`src/rtl/register_em_skid_if.sv`:
```
// Execute->Memory handshake bundle: E-side offer in, M-side beat out.
// slave is the pipeline register's view; master is the surrounding stages' view.
interface register_em_skid_if #(
    parameter int unsigned XLEN = 32
);
    localparam int unsigned RD_W = 5;
    localparam int unsigned RS_W = 2;

    // Execute side
    logic            valid_e;
    logic            ready_e;
    logic            RegWriteE;
    logic [RS_W-1:0] ResultSrcE;
    logic            MemWriteE;
    logic [XLEN-1:0] ALUResultE;
    logic [XLEN-1:0] WriteDataE;
    logic [XLEN-1:0] PCPlus4E;
    logic [RD_W-1:0] RdE;

    // Memory side
    logic            valid_m;
    logic            ready_m;
    logic            RegWriteM;
    logic [RS_W-1:0] ResultSrcM;
    logic            MemWriteM;
    logic [XLEN-1:0] ALUResultM;
    logic [XLEN-1:0] WriteDataM;
    logic [XLEN-1:0] PCPlus4M;
    logic [RD_W-1:0] RdM;

    modport slave (
        input  valid_e, RegWriteE, ResultSrcE, MemWriteE,
               ALUResultE, WriteDataE, PCPlus4E, RdE,
        output ready_e,
        output valid_m, RegWriteM, ResultSrcM, MemWriteM,
               ALUResultM, WriteDataM, PCPlus4M, RdM,
        input  ready_m
    );

    modport master (
        output valid_e, RegWriteE, ResultSrcE, MemWriteE,
               ALUResultE, WriteDataE, PCPlus4E, RdE,
        input  ready_e,
        input  valid_m, RegWriteM, ResultSrcM, MemWriteM,
               ALUResultM, WriteDataM, PCPlus4M, RdM,
        output ready_m
    );
endinterface

```
`src/rtl/register_em_skid.sv`:
```
// Execute->Memory pipeline register with a one-entry skid buffer.
// ready_e comes straight from a flop, so there is no combinational path from ready_m.
// Optional feature macro: EM_STALL_CNT_EN adds the saturating stall_cnt output.
module register_em_skid #(
    parameter int unsigned XLEN  = 32
`ifdef EM_STALL_CNT_EN
    ,
    parameter int unsigned CNT_W = 16
`endif
) (
    input  logic                  clk,
    input  logic                  rst,
    input  logic                  flush_m,
    register_em_skid_if.slave     bus
`ifdef EM_STALL_CNT_EN
    ,
    output logic [CNT_W-1:0]      stall_cnt
`endif
);
    localparam int unsigned RD_W = 5;
    localparam int unsigned RS_W = 2;

    typedef struct packed {
        logic            reg_write;
        logic [RS_W-1:0] result_src;
        logic            mem_write;
        logic [XLEN-1:0] alu_result;
        logic [XLEN-1:0] write_data;
        logic [XLEN-1:0] pc_plus4;
        logic [RD_W-1:0] rd;
    } payload_t;

    typedef enum logic [1:0] {
        S_EMPTY = 2'd0,
        S_BUSY  = 2'd1,
        S_FULL  = 2'd2
    } state_t;

    state_t   r_state;
    payload_t r_main;
    payload_t r_skid;
    logic     r_valid_m;
    logic     r_ready_e;

    payload_t w_e_beat;
    logic     w_acc;
    logic     w_drn;

    // Gather the E-side fields into one beat
    assign w_e_beat = '{
        reg_write:  bus.RegWriteE,
        result_src: bus.ResultSrcE,
        mem_write:  bus.MemWriteE,
        alu_result: bus.ALUResultE,
        write_data: bus.WriteDataE,
        pc_plus4:   bus.PCPlus4E,
        rd:         bus.RdE
    };

    assign w_acc = bus.valid_e & r_ready_e;
    assign w_drn = r_valid_m & bus.ready_m;

    // Control FSM with registered valid_m/ready_e; main entry feeds the M side
    always_ff @(posedge clk) begin
        if (rst) begin
            r_state   <= S_EMPTY;
            r_valid_m <= 1'b0;
            r_ready_e <= 1'b1;
            r_main    <= '0;
            r_skid    <= '0;
        end else if (flush_m) begin
            // Wrong-path squash: control fields cleared, data fields left as-is
            r_state           <= S_EMPTY;
            r_valid_m         <= 1'b0;
            r_ready_e         <= 1'b1;
            r_main.reg_write  <= 1'b0;
            r_main.mem_write  <= 1'b0;
            r_main.result_src <= '0;
        end else begin
            case (r_state)
                S_EMPTY: begin
                    if (w_acc) begin
                        r_main    <= w_e_beat;
                        r_valid_m <= 1'b1;
                        r_state   <= S_BUSY;
                    end
                end
                S_BUSY: begin
                    if (w_acc && w_drn) begin
                        r_main <= w_e_beat;
                    end else if (w_acc) begin
                        r_skid    <= w_e_beat;
                        r_ready_e <= 1'b0;
                        r_state   <= S_FULL;
                    end else if (w_drn) begin
                        r_valid_m <= 1'b0;
                        r_state   <= S_EMPTY;
                    end
                end
                S_FULL: begin
                    if (w_drn) begin
                        r_main    <= r_skid;
                        r_ready_e <= 1'b1;
                        r_state   <= S_BUSY;
                    end
                end
                default: begin
                    r_state   <= S_EMPTY;
                    r_valid_m <= 1'b0;
                    r_ready_e <= 1'b1;
                end
            endcase
        end
    end

    assign bus.ready_e    = r_ready_e;
    assign bus.valid_m    = r_valid_m;
    assign bus.RegWriteM  = r_main.reg_write;
    assign bus.ResultSrcM = r_main.result_src;
    assign bus.MemWriteM  = r_main.mem_write;
    assign bus.ALUResultM = r_main.alu_result;
    assign bus.WriteDataM = r_main.write_data;
    assign bus.PCPlus4M   = r_main.pc_plus4;
    assign bus.RdM        = r_main.rd;

`ifdef EM_STALL_CNT_EN
    logic [CNT_W-1:0] r_stall_cnt;

    // Count cycles the memory stage holds off a presented beat; saturates, survives flush
    always_ff @(posedge clk) begin
        if (rst) begin
            r_stall_cnt <= '0;
        end else if (r_valid_m && !bus.ready_m && (r_stall_cnt != {CNT_W{1'b1}})) begin
            r_stall_cnt <= r_stall_cnt + CNT_W'(1);
        end
    end

    assign stall_cnt = r_stall_cnt;
`endif
endmodule

```
`src/flat_wrapper.sv`:
```
// flat-port wrapper written by rule: the top's interface ports become plain ports
module register_em_skid_flat 
#(
    parameter int unsigned XLEN  = 32

)
  (clk, rst, flush_m, bus_valid_e, bus_RegWriteE, bus_ResultSrcE, bus_MemWriteE, bus_ALUResultE, bus_WriteDataE, bus_PCPlus4E, bus_RdE, bus_ready_e, bus_valid_m, bus_RegWriteM, bus_ResultSrcM, bus_MemWriteM, bus_ALUResultM, bus_WriteDataM, bus_PCPlus4M, bus_RdM, bus_ready_m);
  register_em_skid_if #(.XLEN(XLEN)) bus_i ();
  input  logic clk;
  input  logic rst;
  input  logic flush_m;
  input wire logic [$bits(bus_i.valid_e)-1:0] bus_valid_e;
  input wire logic [$bits(bus_i.RegWriteE)-1:0] bus_RegWriteE;
  input wire logic [$bits(bus_i.ResultSrcE)-1:0] bus_ResultSrcE;
  input wire logic [$bits(bus_i.MemWriteE)-1:0] bus_MemWriteE;
  input wire logic [$bits(bus_i.ALUResultE)-1:0] bus_ALUResultE;
  input wire logic [$bits(bus_i.WriteDataE)-1:0] bus_WriteDataE;
  input wire logic [$bits(bus_i.PCPlus4E)-1:0] bus_PCPlus4E;
  input wire logic [$bits(bus_i.RdE)-1:0] bus_RdE;
  output wire logic [$bits(bus_i.ready_e)-1:0] bus_ready_e;
  output wire logic [$bits(bus_i.valid_m)-1:0] bus_valid_m;
  output wire logic [$bits(bus_i.RegWriteM)-1:0] bus_RegWriteM;
  output wire logic [$bits(bus_i.ResultSrcM)-1:0] bus_ResultSrcM;
  output wire logic [$bits(bus_i.MemWriteM)-1:0] bus_MemWriteM;
  output wire logic [$bits(bus_i.ALUResultM)-1:0] bus_ALUResultM;
  output wire logic [$bits(bus_i.WriteDataM)-1:0] bus_WriteDataM;
  output wire logic [$bits(bus_i.PCPlus4M)-1:0] bus_PCPlus4M;
  output wire logic [$bits(bus_i.RdM)-1:0] bus_RdM;
  input wire logic [$bits(bus_i.ready_m)-1:0] bus_ready_m;
  assign bus_i.valid_e = bus_valid_e;
  assign bus_i.RegWriteE = bus_RegWriteE;
  assign bus_i.ResultSrcE = bus_ResultSrcE;
  assign bus_i.MemWriteE = bus_MemWriteE;
  assign bus_i.ALUResultE = bus_ALUResultE;
  assign bus_i.WriteDataE = bus_WriteDataE;
  assign bus_i.PCPlus4E = bus_PCPlus4E;
  assign bus_i.RdE = bus_RdE;
  assign bus_ready_e = bus_i.ready_e;
  assign bus_valid_m = bus_i.valid_m;
  assign bus_RegWriteM = bus_i.RegWriteM;
  assign bus_ResultSrcM = bus_i.ResultSrcM;
  assign bus_MemWriteM = bus_i.MemWriteM;
  assign bus_ALUResultM = bus_i.ALUResultM;
  assign bus_WriteDataM = bus_i.WriteDataM;
  assign bus_PCPlus4M = bus_i.PCPlus4M;
  assign bus_RdM = bus_i.RdM;
  assign bus_i.ready_m = bus_ready_m;
  register_em_skid #(.XLEN(XLEN)) u_core (.clk(clk), .rst(rst), .flush_m(flush_m), .bus(bus_i));
endmodule
```
`config.mk`:
```
export PLATFORM = asap7
export DESIGN_NAME = register_em_skid_flat
export DESIGN_NICKNAME = d
export VERILOG_FILES = /design/src/rtl/register_em_skid_if.sv /design/src/rtl/register_em_skid.sv /design/src/flat_wrapper.sv
export SDC_FILE = /design/constraint.sdc
export NUM_CORES = 1
export LEC_CHECK = 0
export BUFFER_PORTS_ARGS = -buffer_cell BUFx2_ASAP7_75t_R
export CORE_MARGIN = 3
export CORE_UTILIZATION = 51
export CORNER = TC
export DETAILED_ROUTE_END_ITERATION = 8
export PLACE_DENSITY = 0.8
export REMOVE_ABC_BUFFERS = 1
export SLEW_MARGIN = 20
export SYNTH_ARGS = -nofsm -noshare
export SYNTH_HDL_FRONTEND = slang
export SYNTH_SLANG_ARGS = --single-unit
export TNS_END_PERCENT = 10
```
`constraint.sdc`:
```
# times in ps, capacitances in fF
create_clock -name clk -period 295 [get_ports clk]
set_clock_uncertainty 10 [all_clocks]
set_input_delay 0 -clock clk [delete_from_list [all_inputs] [get_ports clk]]
set_output_delay 0 -clock clk [all_outputs]
set_load 0.5 [all_outputs]
```
# Word-level counts from Yosys, hierarchy flattened
# Index checks and enable logic that the tools add are counted.
[word_totals]
regBits = 214
elab_cells = 62
[classes]
n_reduce_logical = 10
muxes = 19
bitwise_logic = 6
n_eq_ne = 10
[ops]
columns = ["operator", "count"]
rows = [
  ["105-bit two-way mux", 3],
  ["105-bit one-hot mux with 3 select lines", 1],
  ["4-bit AND reduction", 4],
  ["2-bit two-way mux", 5],
  ["2-bit by 1-bit != test with 1-bit output (second input constant)", 5],
  ["5-bit AND reduction", 2],
  ["1-bit two-way mux", 7],
  ["1-bit one-hot mux with 3 select lines", 2],
  ["2-bit one-hot mux with 3 select lines", 1],
  ["2-bit != test (second input constant)", 2],
  ["1-bit inverter", 4],
  ["3-bit by 1-bit != test with 1-bit output (second input constant)", 1],
  ["3-bit nonzero test", 1],
  ["1-bit bitwise AND", 2],
  ["2-bit by 1-bit == test with 1-bit output (second input constant)", 1],
  ["2-bit == test (second input constant)", 1],
  ["2-bit zero test", 1],
  ["2-bit OR reduction", 1],
  ["1-bit logical AND", 1],
]

# Logic depth before layout (Yosys ltp)
# Gate-level depths: netlist (run 1).
[logic_depth]
ltp_word = 5
mapped_depth = 7

# Least setup slack after synthesis (run 1)
# Ideal clock, no wire load.
[synth_path]
path_type = "register -> register"
startpoint = "reg u_core.r_valid_m, in the netlist u_core.bus.valid_m"
endpoint = "reg u_core.r_skid[101] (netlist bit)"
arrival_ps = 259.7
path_stages_with_launch = 8
path_slack_ps = 5.2
path_buffers = 2
path_cell_list = "DFFHQNx1 > INVx4 > AO21x1 > OR5x2 > BUFx12f > BUFx6f > NAND2x1 > OA211x2"
[synth_via]
elab_chain_len = 4
[synth_rtl]
columns = ["element", "line", "source"]
rows = [
  ["from (decl)", "register_em_skid.sv:42", "logic r_valid_m;"],
  ["from (signal assigned)", "register_em_skid.sv:67", "r_valid_m <= 1'b0;"],
  ["from (signal assigned)", "register_em_skid.sv:74", "r_valid_m <= 1'b0;"],
  ["from (signal assigned)", "register_em_skid.sv:84", "r_valid_m <= 1'b1;"],
  ["1-bit bitwise AND", "register_em_skid.sv:61", "assign w_drn = r_valid_m & bus.ready_m;"],
  ["1-bit logical AND", "register_em_skid.sv:89", "if (w_acc && w_drn) begin"],
  ["1-bit inverter (no source line)", "n/a", ""],
  ["4-bit AND reduction (no source line)", "n/a", ""],
  ["to (signal assigned)", "register_em_skid.sv:92", "r_skid <= w_e_beat;"],
  ["to (decl)", "register_em_skid.sv:41", "payload_t r_skid;"],
]
# Every way passes these cells.
# A chain may end at the register's enable or synchronous reset.

# Final worst setup path (run 1)
[layout_path]
startpoint = "reg u_core.r_valid_m, in the netlist u_core.bus.valid_m"
endpoint = "reg u_core.r_main (netlist bit u_core.bus.ALUResultM[16])"
[layout_via]
elab_chain_len = 4
elab_cells_between_ends = 5
[layout_rtl]
columns = ["element", "line", "source"]
rows = [
  ["1-bit bitwise AND *", "register_em_skid.sv:61", ""],
  ["1-bit logical AND", "register_em_skid.sv:89", ""],
  ["2-bit by 1-bit != test with 1-bit output (no source line)", "n/a", ""],
  ["5-bit AND reduction (no source line) *", "n/a", ""],
  ["to (signal assigned)", "register_em_skid.sv:83", "r_main <= w_e_beat;"],
  ["to (signal assigned)", "register_em_skid.sv:90", "r_main <= w_e_beat;"],
  ["to (signal assigned)", "register_em_skid.sv:102", "r_main <= r_skid;"],
  ["to (decl)", "register_em_skid.sv:40", "payload_t r_main;"],
]
# Every way passes the cells marked *; elsewhere a longest branch is shown, timed or not.

==> results of run 1 <==
## synthesized netlist by cell type (all sizes together)
cell	n	area, sq um
DFFHQN	214	62.4
OA31	1	0.219
NAND2	212	18.5
OAI21	1	0.117
OR2	1	0.0875
AND2	1	0.0875
OA211	211	24.6
AND4	2	0.204
AOI211	1	0.175
INV	112	4.97
AND5	1	0.117
AND3	2	0.175
BUF	91	8.35
OA21	109	11.1
NOR2	109	9.54
OR5	1	0.131
OR3	2	0.175
AOI21	1	0.117
AO21	1	0.0875
## repair_timing
item	CTS	global route
hold buffers	287	257
endpoints found under the hold margin	214	175
pin swaps	0	2
endpoints found under the setup margin	8	182
resized for setup	2	18
## where the power goes
group | internal (W) | switching [W] | total (W)
combinational | 0.000219 | 0.000141 | 0.000360
clock | 0.000373 | 0.000308 | 0.000682
sequential | 0.000911 | 0.0000272 | 0.000938
total | 0.00150 | 0.000477 | 0.00198
## final cells by class
class | count | share of cell area
clock buffer | 43 | 0.0293
clock inverter | 1 | 0.000352
sequential | 214 | 0.301
tap | 120 | 0.0169
multi-input combinational | 656 | 0.317
timing repair buffer | 824 | 0.311
inverter | 112 | 0.0242
## tightest hold or removal path: stages
cell and delay, ps:
BUFx2 14, BUFx2 18, BUFx2 20, INVx1 12, NOR2x1 12, OA21x2 21
OAI21x1 8, BUFx2 18
## metal layers
metal | wire, um | global-route usage | vias up
M1 | - | - | 5104
M2 | 1380 | 0.164 | 6876
M3 | 2120 | 0.154 | 942
M4 | 534 | 0.0434 | 169
M5 | 233 | 0.0282 | 0
M6 | 0 | 0 | 0
M7 | 0 | 0 | -
## kinds of logic after synthesis
group / after synthesis / synth area share
compound gates: 325 / 0.258
buf+inv: 203 / 0.0944
flops: 214 / 0.442
simple gates: 331 / 0.206
## state kept, by name, indices dropped and copies added, names as in the netlist
signal,flops
u_core.bus.RegWriteM,1
u_core.bus.ResultSrcM,2
u_core.bus.RdM,5
u_core.r_state,2
u_core.bus.MemWriteM,1
u_core.bus.valid_m,1
u_core.bus.PCPlus4M,32
u_core.r_skid,105
u_core.bus.WriteDataM,32
u_core.bus.ready_e,1
u_core.bus.ALUResultM,32
## stage by stage
stage / area, sq um / total power, W / utilization / worst slack, ps / hold slack [ps]
6_report: 207 / 0.00198 / 0.771 / -3.88 / 2.08
5_1_grt: 207 / 0.00203 / 0.771 / -12.2 / -0.435
4_1_cts: 188 / 0.00191 / 0.698 / 0.326 / -46.0
3_5_place_dp: 160 / 0.00119 / 0.597 / 0.458 / 27.3
3_3_place_gp: 160 / 0.00119 / 0.597 / 3.56 / 27.1
2_1_floorplan: 133 / 0.00112 / - / -277 / 9.40
## final timing paths
| kind | start | to | cells past startpoint |
|---|---|---|---|
| max | u_core.bus.valid_m$_SDFFE_PP0P_ | u_core.bus.ALUResultM[16]$_SDFFE_PP0P_ | 7 |
| min | bus_valid_e | u_core.bus.ready_e$_SDFFE_PP1P_ | 8 |
| max reg2reg | u_core.bus.valid_m$_SDFFE_PP0P_ | u_core.bus.ALUResultM[16]$_SDFFE_PP0P_ | 7 |
| min reg2reg | u_core.bus.PCPlus4M[21]$_SDFFE_PP0P_ | u_core.bus.PCPlus4M[21]$_SDFFE_PP0P_ | 2 |
==> results.json, run 1 <==
{
  "final_cell_mix": "769 x BUFx2, 214 x DFFHQNx1, 211 x NAND2x1, 211 x OA211x2",
  "tritoncts": "done",
  "grt_pass1_vias": 10800,
  "power_density_mw_per_mm2": 9560,
  "crit_path_end_kind": "register",
  "finalNetCount": 1944,
  "ant_nets": 0,
  "clk_pin_slew_ps": 15,
  "grt_remaining_overflow": 0,
  "fillerInstances": 1017,
  "cts_sinks": 214,
  "hp-class": "in2reg",
  "crit_path_top_delay_cell": "DFFHQNx1",
  "grt_start_max_net_pins": 63,
  "num_antenna_cells": 0,
  "fin_setup_tns_ps": -69.7,
  "required_ps": 373,
  "fmax_ghz": 3.35,
  "finalWirelength_mm": 4.27,
  "chipWidth_um": 22.6,
  "avgSynthCellArea_sq_um": 0.132,
  "synth_area_sq_um": 141,
  "fin_crit_ps": 299,
  "path_cells": "INVx4 -> AND5x1 -> OA31x2 -> BUFx10 -> BUFx4f -> NOR2x1 -> OA21x2",
  "critPathTopFamily": "buffers and inverters",
  "multi_input_area_sq_um": 65.6,
  "drc": 0,
  "finalHoldViolCount": 0,
  "critPathMaxFanout": 54,
  "slew_headroom": 0.614,
  "die-area_sq_um": 513,
  "rows": 60,
  "cts-root-buf": "BUFx4",
  "dr.pass1.iters": 4,
  "violations": "setup timing",
  "rsz0062_at_grt": "yes",
  "h-tree-depth": 1,
  "post_drt_wl_per_cell_um": 2.17,
  "dp_hpwl_mm": 2.33,
  "drv_slew": 0,
  "ir_worst_vdd_uv": 9700,
  "clk_latency_ps": 98,
  "cpPeakStageDelay_ps": 64,
  "port_buffers": 216,
  "synth_warnings": 1,
  "start_util": 0.526,
  "setup.worst_path.start_class": "register",
  "grt_pass1_wl_mm": 5.44,
  "core_sq_um": 269,
  "ys_types": 25,
  "worstPathArrival_ps": 377,
  "dp_cells": 1382,
  "area_growth_pct": 46.6,
  "ys_seq_area_frac": 0.442,
  "cts_setup_buffers": 0,
  "maxCapViolations": 0,
  "setup_slack_ps": -3.88,
  "seq_area_sq_um": 62.4,
  "drtIter0Drc": 234,
  "cts_buffers": 26,
  "path_buf_inv": 3,
  "worstMarginPinSlew_ps": 123,
  "fin_crit_sh": 1.01,
  "drive_gt1_frac": 0.646,
  "outcome": "finished, violations left",
  "stdcell_count": 1970,
  "cts_buffer_depth": 3,
  "grt_usage": 0.0795,
  "p_leak_nw": 212,
  "synth_cells": 1073,
  "viasPerCell": 6.65,
  "final_common_cell": "BUFx2",
  "io_pins": 217,
  "ys_seq_elements": 214,
  "dr_total_vias": 13100,
  "criticalPathCategory": "reg2reg",
  "r2r_slack_ps": -4,
  "die_y_um": 22.6,
  "gp_congestion": 0.522,
  "setup_viol": 42
}
Power figures use the tool's default switching activity.
==> run 2, diff against run 1 <==
--- a/config.mk
+++ b/config.mk
@@ -6,10 +6,12 @@
 export NUM_CORES = 1
 export LEC_CHECK = 0
 export BUFFER_PORTS_ARGS = -buffer_cell BUFx2_ASAP7_75t_R
+export CORE_ASPECT_RATIO = 2
 export CORE_MARGIN = 3
 export CORE_UTILIZATION = 51
 export CORNER = TC
 export DETAILED_ROUTE_END_ITERATION = 8
+export HOLD_SLACK_MARGIN = 10.0
 export PLACE_DENSITY = 0.8
 export REMOVE_ABC_BUFFERS = 1
 export SLEW_MARGIN = 20
==> results.json, run 2 (synthesized netlist as in run 1, its figures left out) <==
{
  "num_antenna_cells": 0,
  "dp_hpwl_mm": 2.37,
  "cts-root-buf": "BUFx8",
  "rsz0062_at_grt": "yes",
  "crit_path_frequent_cell": "BUFx12f",
  "post_drt_wl_per_cell_um": 2.17,
  "power_density_mw_per_mm2": 9110,
  "h-tree-depth": 1,
  "drtIter0Drc": 286,
  "clk_pin_slew_ps": 26,
  "seq_power_share": 0.511,
  "tritoncts": "done",
  "grt_start_max_net_pins": 67,
  "crit_path_top_delay_cell": "DFFHQNx1",
  "dr.pass1.iters": 4,
  "violations": "setup timing",
  "path_buf_inv": 4,
  "gp_congestion": 0.556,
  "wl_m4_um": 514,
  "p_total_w": 0.00182,
  "swShare": 0.245,
  "routed-wl-m3_mm": 2.08,
  "finalHoldViolCount": 0,
  "ant_nets": 0,
  "final_common_cell": "BUFx2",
  "largest_register_ffs": 105,
  "grt_usage": 0.0807,
  "grt_pass1_wl_mm": 5.64,
  "critPathMaxFanout": 40,
  "area_growth_pct": 41.8,
  "worstPathArrival_ps": 374,
  "drive_gt1_frac": 0.624,
  "grt_remaining_overflow": 0,
  "seq_area_sq_um": 62.4,
  "post-place-ws_ps": 1.16,
  "intPower_w": 0.00138,
  "core_sq_um": 272,
  "p_comb_frac": 0.188,
  "dr_total_vias": 12600,
  "final_util": 0.736,
  "setup_viol": 81,
  "dpl-instance-area_sq_um": 162,
  "criticalPathCategory": "reg2reg",
  "hp-class": "in2reg",
  "routed.top_layer": "M5",
  "p_switching_w": 0.000447,
  "multi_input_area_sq_um": 65.5,
  "setup.worst_path.start_class": "register",
  "slew_headroom": 0.554,
  "fin_crit_sh": 1.06,
  "finalNetCount": 1850,
  "grt_pass1_vias": 10900,
  "cts_sinks": 214,
  "outcome": "finished, violations left",
  "top_register": "u_core.r_skid",
  "maxCapViolations": 0,
  "setup_slack_ps": -16.3,
  "p_leak_nw": 204,
  "rows": 86,
  "wl_m2_mm": 1.37,
  "cts_buffer_depth": 3,
  "die_y_um": 29.5,
  "path_cells": "INVx3 -> AND5x1 -> OA31x2 -> BUFx6f -> BUFx12f -> BUFx12f -> NOR2x1 -> OA21x2",
  "start_util": 0.519,
  "fin_crit_ps": 311,
  "fmax_ghz": 3.21,
  "fillerInstances": 996,
  "cts_buffers": 11,
  "crit_path_end_kind": "register",
  "chipWidth_um": 17.8,
  "required_ps": 357,
  "finalWirelength_mm": 4.15,
  "drv_slew": 0,
  "final_area_sq_um": 200,
  "die-area_sq_um": 525,
  "worstMarginPinSlew_ps": 143,
  "clk_latency_ps": 79,
  "pwr-share-clk": 0.301,
  "ir_worst_vdd_uv": 5220,
  "viasPerCell": 6.59,
  "cpPeakStageDelay_ps": 62,
  "critPathTopFamily": "buffers and inverters",
  "io_pins": 217,
  "final_cell_mix": "681 x BUFx2, 214 x DFFHQNx1, 212 x NAND2x1",
  "drc": 0,
  "port_buffers": 216
}
-- run 2: final timing paths --
check,to,cells past startpoint,slack [ps],from
setup / recovery,u_core.bus.PCPlus4M[16]$_SDFFE_PP0P_,8,-16,u_core.bus.ready_e$_SDFFE_PP1P_
hold / removal,u_core.r_skid[23]$_SDFFE_PP0P_,6,10,bus_PCPlus4E[18]
setup reg to reg,u_core.bus.PCPlus4M[16]$_SDFFE_PP0P_,8,-16,u_core.bus.ready_e$_SDFFE_PP1P_
hold reg to reg,u_core.bus.PCPlus4M[17]$_SDFFE_PP0P_,2,66,u_core.bus.PCPlus4M[17]$_SDFFE_PP0P_
-- run 2: layer usage --
metal | global-route usage | vias to the layer above
M6 | 0 | 0
M4 | 0.0393 | 120
M5 | 0.0243 | 0
M1 | - | 4904
M2 | 0.161 | 6710
M3 | 0.167 | 899
M7 | 0 | -
-- run 2: power groups by stage --
stage	clock, W	sequential (W)	combinational [W]
after floorplan	0	0.000962	0.000154
after global placement	0	0.000964	0.000224
after detailed placement	0	0.000964	0.000226
after CTS	0.000549	0.000933	0.000292
after global routing	0.000568	0.000933	0.000357
final	0.000549	0.000933	0.000342
-- run 2: timing repair --
action                     CTS  global route
hold buffers               291           172
resized for setup            2            14
setup buffers                0             2
hold endpoints to repair   214           160
pin swaps                    0            18
setup endpoints to repair   12           145
-- run 2: worst register-to-register path, stage delays in order, from the launching register on --
cell      delay (ps)
DFFHQNx1          62
INVx3             13
AND5x1            45
OA31x2            37
BUFx6f            22
BUFx12f           22
BUFx12f           50
NOR2x1            16
OA21x2            28
-- run 2: final cells by class --
class	count	share of cell area
Clock buffer	16	0.0188
Clock inverter	1	0.000364
Inverter	112	0.0250
Multi-Input combinational cell	656	0.327
Sequential cell	214	0.312
Tap cell	172	0.0250
Timing Repair Buffer	745	0.292
-- run 2: stage by stage --
step                      setup TNS (ps)  cells  hold slack (ps)
after detailed placement               0   1434             27.3
final                               -404   1916             10.5
after global routing               -1241   1916             8.46
after CTS                              0   1742            -25.7
after global placement                 0   1434             27.1
after floorplan                   -58082    982             9.40
==> run 3, diff against run 2 <==
--- a/config.mk
+++ b/config.mk
@@ -12,7 +12,7 @@
 export CORNER = TC
 export DETAILED_ROUTE_END_ITERATION = 8
 export HOLD_SLACK_MARGIN = 10.0
-export PLACE_DENSITY = 0.8
+export PLACE_DENSITY = 0.85
 export REMOVE_ABC_BUFFERS = 1
 export SLEW_MARGIN = 20
 export SYNTH_ARGS = -nofsm -noshare
==> results.json, run 3 (synthesized netlist as in run 1, its figures left out) <==
{
  "outcome": "finished, violations left",
  "violations": "setup timing",
  "reg2reg_depth": 7,
  "cts_buffer_depth": 3,
  "drive_gt1_frac": 0.637,
  "rr_endpoint": "u_core.bus.ALUResultM[17]$_SDFFE_PP0P_",
  "pwr-share-clk": 0.311,
  "drtIter0Drc": 322,
  "drc": 0,
  "grt_remaining_overflow": 0,
  "finalNetCount": 1899,
  "whs_ps": 11.5,
  "startpoint": "u_core.r_state[1]$_SDFFE_PP0P_",
  "intPower_w": 0.00142,
  "path_cells": "INVx1 -> BUFx3 -> AND2x2 -> BUFx10 -> NAND2x1 -> OA211x2 -> OA21x2",
  "io_pins": 217,
  "h-tree-depth": 1,
  "final_cell_mix": "721 x BUFx2, 214 x DFFHQNx1, 212 x NAND2x1",
  "worstPathArrival_ps": 367,
  "rsz0062_at_grt": "yes",
  "fillerInstances": 919,
  "port_buffers": 216,
  "clk_pin_slew_ps": 17,
  "ir_worst_vdd_uv": 4700,
  "fmax_ghz": 3.23,
  "r2r_start": "u_core.r_state[1]$_SDFFE_PP0P_",
  "crit_path_top_delay_cell": "DFFHQNx1",
  "setup.worst_path.start_class": "register",
  "p_leak_nw": 215,
  "dp_hpwl_mm": 2.39,
  "post-place-ws_ps": -13.3,
  "finalHoldViolCount": 0,
  "dr.pass1.iters": 4,
  "p_comb_frac": 0.193,
  "cts_buffers": 12,
  "worstHoldPathCells": 5,
  "largest_register_ffs": 105,
  "post_drt_wl_per_cell_um": 2.30,
  "cts_sinks": 214,
  "finalWirelength_mm": 4.52,
  "grt_usage": 0.0808,
  "setup_slack_ps": -14.3,
  "grt_pass1_wl_mm": 5.63,
  "die_y_um": 29.5,
  "grt_pass1_vias": 11000,
  "num_antenna_cells": 0,
  "required_ps": 352,
  "cpPeakStageDelay_ps": 64,
  "area_growth_pct": 46.4,
  "fin_crit_ps": 309,
  "viasPerCell": 6.67,
  "hp-class": "in2reg",
  "fin_crit_sh": 1.05,
  "final_area_sq_um": 207,
  "power_density_mw_per_mm2": 9120,
  "dr_total_vias": 13100,
  "setup_viol": 130,
  "chipWidth_um": 17.8,
  "swShare": 0.247,
  "rows": 86,
  "crit_path_end_kind": "register",
  "drv_slew": 0,
  "endpoint": "u_core.bus.ALUResultM[17]$_SDFFE_PP0P_",
  "seq_power_share": 0.496,
  "core_sq_um": 272,
  "cts-root-buf": "BUFx8",
  "grt_start_max_net_pins": 68,
  "final_common_cell": "BUFx2",
  "gp_congestion": 0.554,
  "r2r_slack_ps": -14,
  "critPathMaxFanout": 44,
  "ant_nets": 0,
  "die-area_sq_um": 525,
  "start_util": 0.519,
  "p_switching_w": 0.000466,
  "top_register": "u_core.r_skid",
  "clk_latency_ps": 79,
  "slew_headroom": 0.433,
  "worstMarginPinSlew_ps": 181,
  "tritoncts": "done",
  "criticalPathCategory": "reg2reg",
  "dpl-instance-area_sq_um": 161,
  "maxCapViolations": 0
}
-- run 3: changes by cell type in the layout (fill, tap and decap cells not counted), moves of 2 or more --
cell / before / now
AND4x1: 2 / 0
BUFx3: 24 / 22
AND4x2: 0 / 2
BUFx16f: 8 / 11
BUFx12f: 4 / 16
BUFx10: 5 / 3
BUFx6f: 29 / 24
INVx5: 0 / 2
BUFx2: 681 / 721
-- run 3: worst min path at each step --
| stage | from | end | slack, ps |
|---|---|---|---|
| floorplan | bus_RdE[0] | u_core.r_skid[0]$_SDFFE_PP0P_ | 9 |
| global placement | bus_RdE[2] | u_core.r_skid[2]$_SDFFE_PP0P_ | 27 |
| detailed placement | bus_ALUResultE[21] | u_core.r_skid[90]$_SDFFE_PP0P_ | 27 |
| CTS | bus_WriteDataE[22] | u_core.r_skid[59]$_SDFFE_PP0P_ | -27 |
| global route | bus_ALUResultE[17] | u_core.r_skid[86]$_SDFFE_PP0P_ | 8 |
| finish | rst | u_core.bus.ALUResultM[23]$_SDFFE_PP0P_ | 11 |
-- run 3: what timing repair did --
item                                    CTS  global route
hold endpoints to repair                214           167
cloned                                    2             6
setup buffers                             3             6
resized for setup                        13            38
hold buffers                            292           211
pin swaps                                 1            38
endpoints found under the setup margin  109           189
-- run 3: metal layers --
layer	vias to the layer above	part of all wire	track usage	wire length [um]
M1	5005	-	-	-
M2	6916	0.32	0.157	1430
M3	1035	0.51	0.168	2300
M4	149	0.13	0.0421	579
M5	0	0.046	0.0246	209
M6	0	0	0	0
M7	-	0	0	0
-- run 3: layout make-up --
class	instances	area [sq um]	area share
well taps	172	5.02	0.0243
clock inverters	2	0.204	0.000987
inverters	112	5.02	0.0243
multi-input cells	657	66.0	0.319
clock buffers	16	4.08	0.0197
flip-flops and latches	214	62.4	0.302
repair buffers	792	64.0	0.310
-- run 3: power by group through the flow --
stage	Clock (W)	Combinational [W]	Sequential, W
4_1_cts	0.000588	0.000298	0.000936
6_report	0.000587	0.000363	0.000936
3_3_place_gp	0	0.000223	0.000964
2_1_floorplan	0	0.000154	0.000962
5_1_grt	0.000609	0.000376	0.000935
3_5_place_dp	0	0.000225	0.000964
-- run 3: per-stage QoR --
| stage | cells | TNS, ps | power [W] | util |
|---|---|---|---|---|
| final | 1965 | -914 | 0.00189 | 0.760 |
| after global routing | 1965 | -1645 | 0.00192 | 0.760 |
| after CTS | 1743 | -20.6 | 0.00182 | 0.692 |
| after detailed placement | 1428 | -562 | 0.00119 | 0.592 |
| after global placement | 1428 | -222 | 0.00119 | 0.592 |
| after floorplan | 982 | -58082 | 0.00112 | - |
-- run 3: worst max-delay path: cells and delay by family (launching register included) --
family	cells	cell delay, ps
DFF	1	64
buffers and inverters	3	76
and+or+nand+nor	2	63
AOI/OAI and AO/OA	2	53
